### config.mk
export PLATFORM = asap7
export DESIGN_NAME = apb_reg_bridge
export DESIGN_NICKNAME = d
export VERILOG_FILES = /design/src/rtl/apb_reg_bridge.sv
export SDC_FILE = /design/constraint.sdc
export NUM_CORES = 1
export LEC_CHECK = 0
export BUFFER_PORTS_ARGS = -buffer_cell BUFx2_ASAP7_75t_R
export CAP_MARGIN = 5
export CORE_AREA = 1 1 13.2 13.4
export CORNER = BC
export DETAILED_ROUTE_END_ITERATION = 6
export DIE_AREA = 0 0 14.2 14.4
export PLACE_DENSITY = 0.75
export SETUP_SLACK_MARGIN = 30.0
export SLEW_MARGIN = 15
export SYNTH_ARGS = -nofsm -noshare
export SYNTH_HDL_FRONTEND = slang
export SYNTH_SLANG_ARGS = --single-unit
export TNS_END_PERCENT = 10
### constraint.sdc
# times in ps, capacitances in fF
create_clock -name PCLK -period 200 [get_ports PCLK]
set_clock_uncertainty 20 [all_clocks]
set_input_delay 40 -clock PCLK [delete_from_list [all_inputs] [get_ports PCLK]]
set_output_delay 40 -clock PCLK [all_outputs]
set_load 2 [all_outputs]
### src/rtl/apb_reg_bridge.sv
// APB completer that turns each transfer into one register-bus request and returns its response.
// Optional no-response abort is compiled in with `define APB_REG_BRIDGE_TIMEOUT_EN.
module apb_reg_bridge #(
  parameter int ADDR_WIDTH     = 32,
  parameter int DATA_WIDTH     = 32,
  parameter int TIMEOUT_CYCLES = 16
) (
  input  logic                  PCLK,
  input  logic                  PRESETn,
  input  logic [ADDR_WIDTH-1:0] PADDR,
  input  logic [DATA_WIDTH-1:0] PWDATA,
  input  logic                  PWRITE,
  input  logic                  PSEL,
  input  logic                  PENABLE,
  output logic [DATA_WIDTH-1:0] PRDATA,
  output logic                  PREADY,
  output logic                  PSLVERR,
  output logic [ADDR_WIDTH-1:0] REG_ADDR,
  output logic [DATA_WIDTH-1:0] REG_WDATA,
  output logic                  REG_VALID,
  output logic                  REG_READ,
  output logic                  REG_WRITE,
  input  logic [DATA_WIDTH-1:0] REG_RDATA,
  input  logic                  REG_ACK,
  input  logic                  REG_ERROR
);

  typedef enum logic [1:0] {IDLE = 2'd0, REQ = 2'd1, DONE = 2'd2} state_t;

  typedef struct packed {
    logic [ADDR_WIDTH-1:0] addr;
    logic [DATA_WIDTH-1:0] wdata;
    logic                  read;
    logic                  write;
    logic                  valid;
  } req_t;

  typedef struct packed {
    logic [DATA_WIDTH-1:0] rdata;
    logic                  ready;
    logic                  slverr;
  } rsp_t;

  if (TIMEOUT_CYCLES < 2) begin : g_bad_cfg
    $error("apb_reg_bridge: TIMEOUT_CYCLES must be at least 2");
  end

  state_t state, state_nxt;
  req_t   req_q, req_d;
  rsp_t   rsp_q, rsp_d;
  logic   setup, abort, finish;

  assign setup  = PSEL & ~PENABLE;
  assign finish = (state == REQ) & (REG_ACK | abort);

`ifdef APB_REG_BRIDGE_TIMEOUT_EN
  localparam int CW = $clog2(TIMEOUT_CYCLES + 1);
  logic [CW-1:0] cnt, cnt_nxt;

  // Counter equals (REQ cycles so far - 1), so abort lands on the TIMEOUT_CYCLES-th cycle.
  assign abort = (state == REQ) & ~REG_ACK & (cnt == CW'(TIMEOUT_CYCLES - 1));

  always_comb begin
    cnt_nxt = cnt;
    if (state == IDLE && setup)        cnt_nxt = '0;
    else if (state == REQ && !REG_ACK) cnt_nxt = cnt + 1'b1;
  end

  always_ff @(posedge PCLK or negedge PRESETn) begin
    if (!PRESETn) cnt <= '0;
    else          cnt <= cnt_nxt;
  end
`else
  assign abort = 1'b0;
`endif

  always_ff @(posedge PCLK or negedge PRESETn) begin
    if (!PRESETn) state <= IDLE;
    else          state <= state_nxt;
  end

  always_comb begin
    state_nxt = state;
    unique case (state)
      IDLE:    if (setup)  state_nxt = REQ;
      REQ:     if (finish) state_nxt = DONE;
      DONE:    state_nxt = IDLE;
      default: state_nxt = IDLE;
    endcase
  end

  // Next value of every registered output; PSEL is not looked at outside IDLE.
  always_comb begin
    req_d = req_q;
    rsp_d = rsp_q;
    unique case (state)
      IDLE: begin
        rsp_d = '0;
        if (setup) begin
          req_d.addr  = PADDR;
          req_d.wdata = PWDATA;
          req_d.write = PWRITE;
          req_d.read  = ~PWRITE;
          req_d.valid = 1'b1;
        end
      end
      REQ: if (finish) begin
        req_d.valid  = 1'b0;
        req_d.read   = 1'b0;
        req_d.write  = 1'b0;
        rsp_d.ready  = 1'b1;
        rsp_d.slverr = REG_ACK ? REG_ERROR : 1'b1;
        rsp_d.rdata  = (REG_ACK & ~REG_ERROR & req_q.read) ? REG_RDATA : '0;
      end
      DONE:    rsp_d = '0;
      default: ;
    endcase
  end

  always_ff @(posedge PCLK or negedge PRESETn) begin
    if (!PRESETn) begin
      req_q <= '0;
      rsp_q <= '0;
    end else begin
      req_q <= req_d;
      rsp_q <= rsp_d;
    end
  end

  assign REG_ADDR  = req_q.addr;
  assign REG_WDATA = req_q.wdata;
  assign REG_VALID = req_q.valid;
  assign REG_READ  = req_q.read;
  assign REG_WRITE = req_q.write;
  assign PRDATA    = rsp_q.rdata;
  assign PREADY    = rsp_q.ready;
  assign PSLVERR   = rsp_q.slverr;

endmodule

### Yosys cells after proc, flatten, opt, wreduce, memory -nomap -nowiden

Index checks and enable logic that the tools add are counted.

* output and inout port bits: 101
* word-level logic and storage cells: 38
* flip-flop bits (word level): 103

* mux-type cells: 10
* bitwise gates (word level): 7
* equality and inequality tests: 4
* reductions and logical operators: 8

Operators by type and width (count)
* $pmux 34 s2: 1
* $mux 34: 1
* $mux 32: 1
* $mux 3: 2
* $pmux 3 s2: 1
* $reduce_and 2->1: 3
* $and 1x1->1: 4
* $mux 2: 2
* $ne 2x2->1 const B: 2
* $pmux 2 s2: 1
* $reduce_bool 2->1: 2
* $not 1->1: 3
* $reduce_and 3->1: 1
* $eq 2x1->1 const B: 1
* $eq 2x2->1 const B: 1
* $logic_not 2->1: 1
* $reduce_or 2->1: 1
* $mux 1: 1

### Logic depth before layout (Yosys ltp)

Gate-level depths: netlist (run 1).

* depth after elaboration: 6
* depth in mapped cells: 5
* mapped depth without buffers: 3

### Worst setup path after synthesis (run 1)

Ideal clock, no wire load.

* path type: reg2reg
* start point: register state[0]
* end point: register req_q, in the netlist REG_WDATA[10]
* period minus slack after synthesis: 174.3 ps
* required time: 174.8 ps
* path slack: 25.7 ps
* stages on the path, launching flop included: 6
* arrival time: 149.1 ps
* buffers on the path: 2
* path through: DFFASRHQNx1 INVx2 OR4x1 BUFx6f BUFx6f AO21x2

* cells in the longest elaborated chain, start to end: 2

RTL lines
* start: declaration: RTL line 48 `state_t state, state_nxt;`
* start signal: assignment: RTL line 79 `else state <= state_nxt;`
* $logic_not 2->1: RTL line 96 `unique case (state)`
* $reduce_and 2->1 (no line)
* end signal: assignment: RTL line 125 `req_q <= req_d;`
* end: declaration: RTL line 49 `req_t req_q, req_d;`

Every way passes these cells.
A chain may end at the register's enable or synchronous reset.

### Final worst setup path (run 1)

* start point: register state[1]
* end point: register state[0]

* cells in the longest elaborated chain, start to end: 4

RTL lines
* $eq 2x1->1: RTL line 54, 84
* $and 1x1->1: RTL line 54 `assign finish = (state == REQ) & (REG_ACK | abort);`
* $ne 2x2->1 (no line)
* $reduce_and 2->1 (no line)

Several ways; a longest one is shown, not always the timed one.

==> results of run 1 <==
## cells in the final DEF, fill, tap and decap left out
master         n
BUFx4          9
OR4x2          1
INVx1        105
BUFx2        335
AND5x2        10
OAI21x1        1
BUFx12f        2
AO22x1        33
OA21x2         1
INVx4          1
NAND2x1        1
OR3x1          1
BUFx4f         1
AO21x1        46
DFFASRHQNx1  103
TIEHIx1      103
AOI21x1        1
OA31x2         1
BUFx5          1
BUFx6f        10
BUFx3         13
INVx2          2
BUFx10         2
AO31x2         1
AND3x1         1
AND5x1        56
AO21x2        20
BUFx12         3
## layout make-up
type | instances | area share [%]
flip-flops and latches | 103 | 38.4
repair buffers | 361 | 27.5
multi-input cells | 174 | 20.6
inverters | 107 | 4.63
tie cells | 103 | 4.43
well taps | 90 | 2.58
clock buffers | 15 | 1.80
clock inverters | 1 | 0.0859
## worst max-delay path, delay by kind of cell (launching register included)
| kind | cells | cell delay (ps) |
|---|---|---|
| and+or+nand+nor | 2 | 53 |
| buffers and inverters | 2 | 43 |
| DFF | 1 | 54 |
## sequential cells by signal, indices dropped and copies added (netlist names)
signal and flops:
REG_WDATA 32, REG_WRITE 1, state 2, REG_ADDR 32
PRDATA 32, REG_VALID 1, REG_READ 1, PSLVERR 1
PREADY 1
## metrics by stage
step	area (µm²)	hold WS (ps)	utilization [%]
2_1_floorplan	70.8	3.10	-
3_3_place_gp	86.2	18.4	58.4
3_5_place_dp	86.2	19.1	58.4
4_1_cts	98.3	0.646	66.6
5_1_grt	102	1.05	68.9
6_report	102	4.01	68.9
## kinds of logic after synthesis
kind of cell / Yosys count / synth area share (%)
compound gates: 104 / 16.9
flops: 103 / 58.9
other cells: 1 / 0.0659
buf+inv: 149 / 12.1
simple gates: 70 / 12.2
## repair_timing
item / in CTS / in global routing
pin swaps: 0 / 2
endpoints found under the setup margin: 201 / 203
hold buffers: 133 / 1
setup buffers: 2 / 5
cloned: 1 / 6
resized for setup: 12 / 32
endpoints found under the hold margin: 204 / 15
## power by group through the flow
stage	Combinational [W]	Clock, W	Sequential (W)
2_1_floorplan	0.000415	0	0.000828
3_3_place_gp	0.000652	0	0.000832
3_5_place_dp	0.000656	0	0.000833
4_1_cts	0.000729	0.000483	0.000815
5_1_grt	0.000799	0.000506	0.000821
6_report	0.000767	0.000478	0.000815
## metal layers
layer	global-route usage (%)	vias up	wire length (µm)
M1	-	2236	-
M2	24.4	3313	634
M3	20.3	567	889
M4	4.27	109	287
M5	4.77	0	105
M6	0	0	0
M7	0	-	0
## worst paths after layout
kind / end / slack, ps / cells after the start
hold reg to reg: REG_VALID / 19 / 1
hold / removal: state[0] / 4 / 4
max in group asynchronous: REG_WDATA[18] / 114 / 4
setup / recovery: state[0] / 15 / 4
min in group asynchronous: PRDATA[2] / 5 / 4
setup reg to reg: state[0] / 15 / 4
==> impl_metrics.py, run 1 <==
metrics = {
    "run_status": {
        "status": "complete, no violations",
    },
    "synth": {
        "ys_ff_latch": 103,
        "yosys-top-cells-area": "DFFASRHQNx1, AND5x1, INVx1",
        "synthArstFlopShare_pct": 100,
        "syn-cell-area_um2": 66.3,
        "synth-seq-area-share_pct": 58.9,
        "yosys-top-cells-count": "INVx1, DFFASRHQNx1, AND5x1",
        "avgSynthCellArea_um2": 0.155,
        "yosysMostFrequentCell": "INVx1",
        "ys_warn_count": 1,
        "synth.distinct_cells": 20,
        "synthFlopType": "DFFASRHQNx1",
        "synth_top_cell_by_area": "DFFASRHQNx1",
        "yosysTopAreaCellShare_pct": 58.9,
        "synthCells": 427,
    },
    "global_routing": {
        "grt_max_degree": 68,
        "grt_pass1_vias": 5848,
        "grt_pass1_wl_um": 2870,
        "track_usage_pct": 10.8,
        "overflow": 0,
    },
    "final_layout": {
        "seq_area_um2": 39.0,
        "fin_nets": 962,
        "nFillCells": 646,
        "drive_gt1_share_pct": 47.8,
        "final_cells": 954,
        "multiInputGateArea_um2": 21.0,
        "syn_to_final_growth_pct": 53.4,
        "diodes": 0,
    },
    "power_and_ir_drop": {
        "pwr-share-seq_pct": 39.6,
        "sw_frac_of_total_pct": 33.3,
        "p_sw_w": 0.000686,
        "clockPowerShare_pct": 23.2,
        "ir_worst_vdd_uv": 5500,
        "power.density_nw_per_um2": 20200,
        "pwr-share-comb_pct": 37.2,
        "leakage_nw": 46.2,
        "total_power_w": 0.00206,
        "p_int_w": 0.00137,
    },
    "placement": {
        "dp_cells": 790,
        "dp_hpwl_um": 1160,
        "portBuffers": 203,
        "gp_congestion": 0.591,
        "post-place-ws_ps": 20.2,
    },
    "critical_path": {
        "cpPeakStageDelay_ps": 54,
        "cp_max_fo": 20,
        "crit_type": "flop to flop",
        "cp.required_ps": 216,
        "slowest_stage": "DFFASRHQNx1",
        "r2r-start": "state[1]",
        "cp-end-kind": "flop",
        "startpoint": "state[1]",
        "crit_arrival_ps": 201,
        "cp_cell_sequence": "INVx2, OR4x2, BUFx5, NAND2x1",
        "cp-start-kind": "flop",
    },
    "clock_network": {
        "cts_tree": "done",
        "cts.sinks": 103,
        "cts_root_buf": "BUFx4",
        "clock_latency_ps": 48,
        "numCtsBuffers": 9,
        "clkSlewWorstSetupHoldPaths_ps": 20,
        "ctsHtreeMaxLevel": 3,
        "ctsLongestPathBuffers": 2,
    },
    "min_path": {
        "hold_start": "REG_ACK",
        "hold_path_class": "input pin to flop",
    },
    "floorplan": {
        "placementRows": 45,
        "core_um2": 148,
        "die_area_um2": 204,
        "boundaryPins": 204,
        "start_util_pct": 44.9,
        "die_x_um": 14.2,
        "dieHeight_um": 14.4,
    },
    "sta": {
        "slew_viol_final": 0,
        "relSlewSlack_pct": 63.2,
        "fin_crit_ps": 185,
        "hold_viol": 0,
        "tns_ps": 0,
        "worst_slack_ps": 15.0,
        "worst_pin_slew_ps": 118,
        "finalSetupViolations": 0,
        "max_freq_ghz": 5.41,
        "post-route-period-util_pct": 92.5,
        "rsz0062_at_grt": "true",
    },
    "route": {
        "vias": 6225,
        "drcViolationCount": 0,
        "drt-initial-drc-count": 191,
        "routedWlPerCell_um": 2.01,
        "wirelength_um": 1920,
        "drt_first_pass_iters": 4,
        "viasPerCell": 6.53,
        "route.antenna.remaining_nets": 0,
    },
    "run": {
        "maxCapViolCount": 0,
    },
}
Power figures use the tool's default switching activity.
==> inputs of run 2 (changes only) <==
ABC_AREA = 1   (was default)
CORE_AREA = 1 1 14.3 14.5   (was 1 1 13.2 13.4)
DIE_AREA = 0 0 15.3 15.5   (was 0 0 14.2 14.4)
PLACE_DENSITY = 0.73   (was 0.75)
==> impl_metrics.py, run 2 <==
metrics = {
    "route": {
        "route.antenna.remaining_nets": 0,
        "drt-initial-drc-count": 162,
        "drcViolationCount": 0,
        "routedWlPerCell_um": 1.65,
        "wirelength_um": 1940,
        "viasPerCell": 5.59,
        "vias": 6578,
        "drt_first_pass_iters": 3,
    },
    "sta": {
        "hold_viol": 0,
        "rsz0062_at_grt": "true",
        "tns_ps": 0,
        "worst_slack_ps": 8.63,
        "post-route-period-util_pct": 95.7,
        "finalSetupViolations": 0,
        "fin_crit_ps": 191,
        "slew_viol_final": 0,
        "worst_pin_slew_ps": 78.1,
        "relSlewSlack_pct": 75.6,
        "max_freq_ghz": 5.23,
    },
    "power_and_ir_drop": {
        "leakage_nw": 65.0,
        "pwr-share-seq_pct": 37.8,
        "p_sw_w": 0.000859,
        "sw_frac_of_total_pct": 36.1,
        "total_power_w": 0.00238,
        "power.density_nw_per_um2": 19600,
        "p_int_w": 0.00152,
        "clockPowerShare_pct": 19.0,
        "pwr-share-comb_pct": 43.2,
        "ir_worst_vdd_uv": 6620,
    },
    "floorplan": {
        "start_util_pct": 45.7,
        "boundaryPins": 204,
        "core_um2": 175,
        "die_x_um": 15.3,
        "placementRows": 49,
        "dieHeight_um": 15.5,
        "die_area_um2": 237,
    },
    "clock_network": {
        "clock_latency_ps": 48,
        "cts_tree": "done",
        "numCtsBuffers": 9,
        "ctsHtreeMaxLevel": 3,
        "ctsLongestPathBuffers": 2,
        "cts.sinks": 103,
        "clkSlewWorstSetupHoldPaths_ps": 21,
        "cts_root_buf": "BUFx4",
    },
    "global_routing": {
        "track_usage_pct": 10.2,
        "grt_max_degree": 48,
        "grt_pass1_vias": 6563,
        "grt_pass1_wl_um": 3120,
        "overflow": 0,
    },
    "synth": {
        "synth_top_cell_by_area": "DFFASRHQNx1",
        "yosysMostFrequentCell": "INVx1",
        "yosysTopAreaCellShare_pct": 48.8,
        "avgSynthCellArea_um2": 0.145,
        "yosys-top-cells-count": "INVx1, DFFASRHQNx1, NOR2x1",
        "syn-cell-area_um2": 80.0,
        "synthArstFlopShare_pct": 100,
        "synth-seq-area-share_pct": 48.8,
        "synthCells": 551,
        "synthFlopType": "DFFASRHQNx1",
        "ys_ff_latch": 103,
        "ys_warn_count": 1,
        "yosys-top-cells-area": "DFFASRHQNx1, NOR2x2, OA21x2",
        "synth.distinct_cells": 19,
    },
    "critical_path": {
        "crit_type": "flop to flop",
        "crit_arrival_ps": 208,
        "cp-end-kind": "flop",
        "cp.required_ps": 217,
        "cpLargestDelayFamily": "flip-flops",
        "slowest_stage": "DFFASRHQNx1",
        "path_buf_inv": 2,
        "reg2reg_to": "REG_WDATA[3]",
        "cp-start-kind": "flop",
        "worstRegToRegCells": 5,
        "cp_cell_sequence": "NAND2x2, BUFx3, BUFx12f, OA21x2, NOR2x2",
        "cpPeakStageDelay_ps": 52,
        "reg2reg_slack_ps": 9,
        "r2r-start": "state[0]",
        "cp_max_fo": 47,
    },
    "placement": {
        "gp_congestion": 0.562,
        "dp_hpwl_um": 1260,
        "post-place-ws_ps": 9.76,
        "portBuffers": 203,
        "dp_cells": 943,
    },
    "run": {
        "maxCapViolCount": 0,
    },
    "run_status": {
        "status": "complete, no violations",
    },
    "final_layout": {
        "diodes": 0,
        "drive_gt1_share_pct": 54.8,
        "final_cells": 1177,
        "nFillCells": 844,
        "fin_nets": 1178,
        "final_common_cell": "BUFx2",
        "mostFrequentLayoutCells": "BUFx2, INVx1, DFFASRHQNx1, TIEHIx1, NAND2x1",
        "syn_to_final_growth_pct": 51.6,
    },
    "min_path": {
        "hold_start": "PWRITE",
        "min_path_cells": 5,
        "hold_path_class": "input pin to flop",
        "hold-path-endpoint": "REG_READ",
    },
}
-- run 2: cell types whose count changed in the layout (fill, tap and decap cells not counted), sizes merged, moves of 3 or more --
cell	previous run	this run
BUF	376	455
OAI21	1	38
NAND2	1	69
OA21	1	64
AO22	33	0
AO21	66	1
AND5	66	0
INV	108	111
NOR2	0	130
-- run 2: how the worst max path moves through the flow --
stage	from	to	cells after the start
floorplan	state[1]	REG_WDATA[26]	7
global placement	state[1]	REG_ADDR[19]	6
detailed placement	state[1]	REG_ADDR[2]	6
CTS	REG_READ	REG_READ	2
global route	state[1]	PRDATA[8]	7
finish	state[0]	REG_WDATA[3]	5
-- run 2: layer usage --
layer	up-vias	wire, µm	GRT usage [%]
M1	2567	-	-
M2	3431	610	20.7
M3	442	1020	21.5
M4	138	186	3.13
M5	0	123	4.50
M6	0	0	0
M7	-	0	0
-- run 2: per-stage QoR --
| step | hold slack (ps) | area, µm² | utilization [%] |
|---|---|---|---|
| after CTS | -16.3 | 119 | 68.1 |
| after detailed placement | 18.5 | 101 | 57.8 |
| after global routing | 0.0569 | 121 | 69.3 |
| after floorplan | 3.10 | 84.5 | - |
| final | 1.46 | 121 | 69.3 |
| after global placement | 18.1 | 101 | 57.8 |
-- run 2: layout make-up --
type | instances | area, µm² | area share [%]
clock inverters | 2 | 0.160 | 0.132
inverters | 109 | 4.81 | 3.97
tie cells | 103 | 4.51 | 3.71
well taps | 98 | 2.86 | 2.36
multi-input cells | 307 | 33.0 | 27.2
flip-flops and latches | 103 | 39.0 | 32.2
repair buffers | 442 | 35.4 | 29.1
clock buffers | 13 | 1.57 | 1.30
-- run 2: cell families after synthesis --
family | after synthesis | share of synthesized area (%)
AND/OR/NAND/NOR | 202 | 26.9
AO/OA/AOI/OAI | 105 | 14.1
buffers and inverters | 140 | 10.2
flip-flops | 103 | 48.8
other | 1 | 0.0547
-- run 2: timing repair --
action,4_1_cts,5_1_grt
setup endpoints to repair,201,199
gates cloned,2,4
setup buffers,10,2
hold endpoints to repair,204,4
pin swaps,2,22
hold buffers,195,6
gates resized for setup,19,23
-- run 2: worst register-to-register path, stage by stage (launching register included) --
cell         delay [ps]
DFFASRHQNx1          52
NAND2x2              11
BUFx3                17
BUFx12f              16
OA21x2               58
NOR2x2                7
-- run 2: power by group through the flow --
stage               clock (W)  combinational (W)  sequential, W
floorplan                   0           0.000609       0.000906
global placement            0           0.000865       0.000917
detailed placement          0           0.000869       0.000918
CTS                  0.000457           0.000993       0.000898
global route         0.000478            0.00107       0.000906
finish               0.000453            0.00103       0.000899
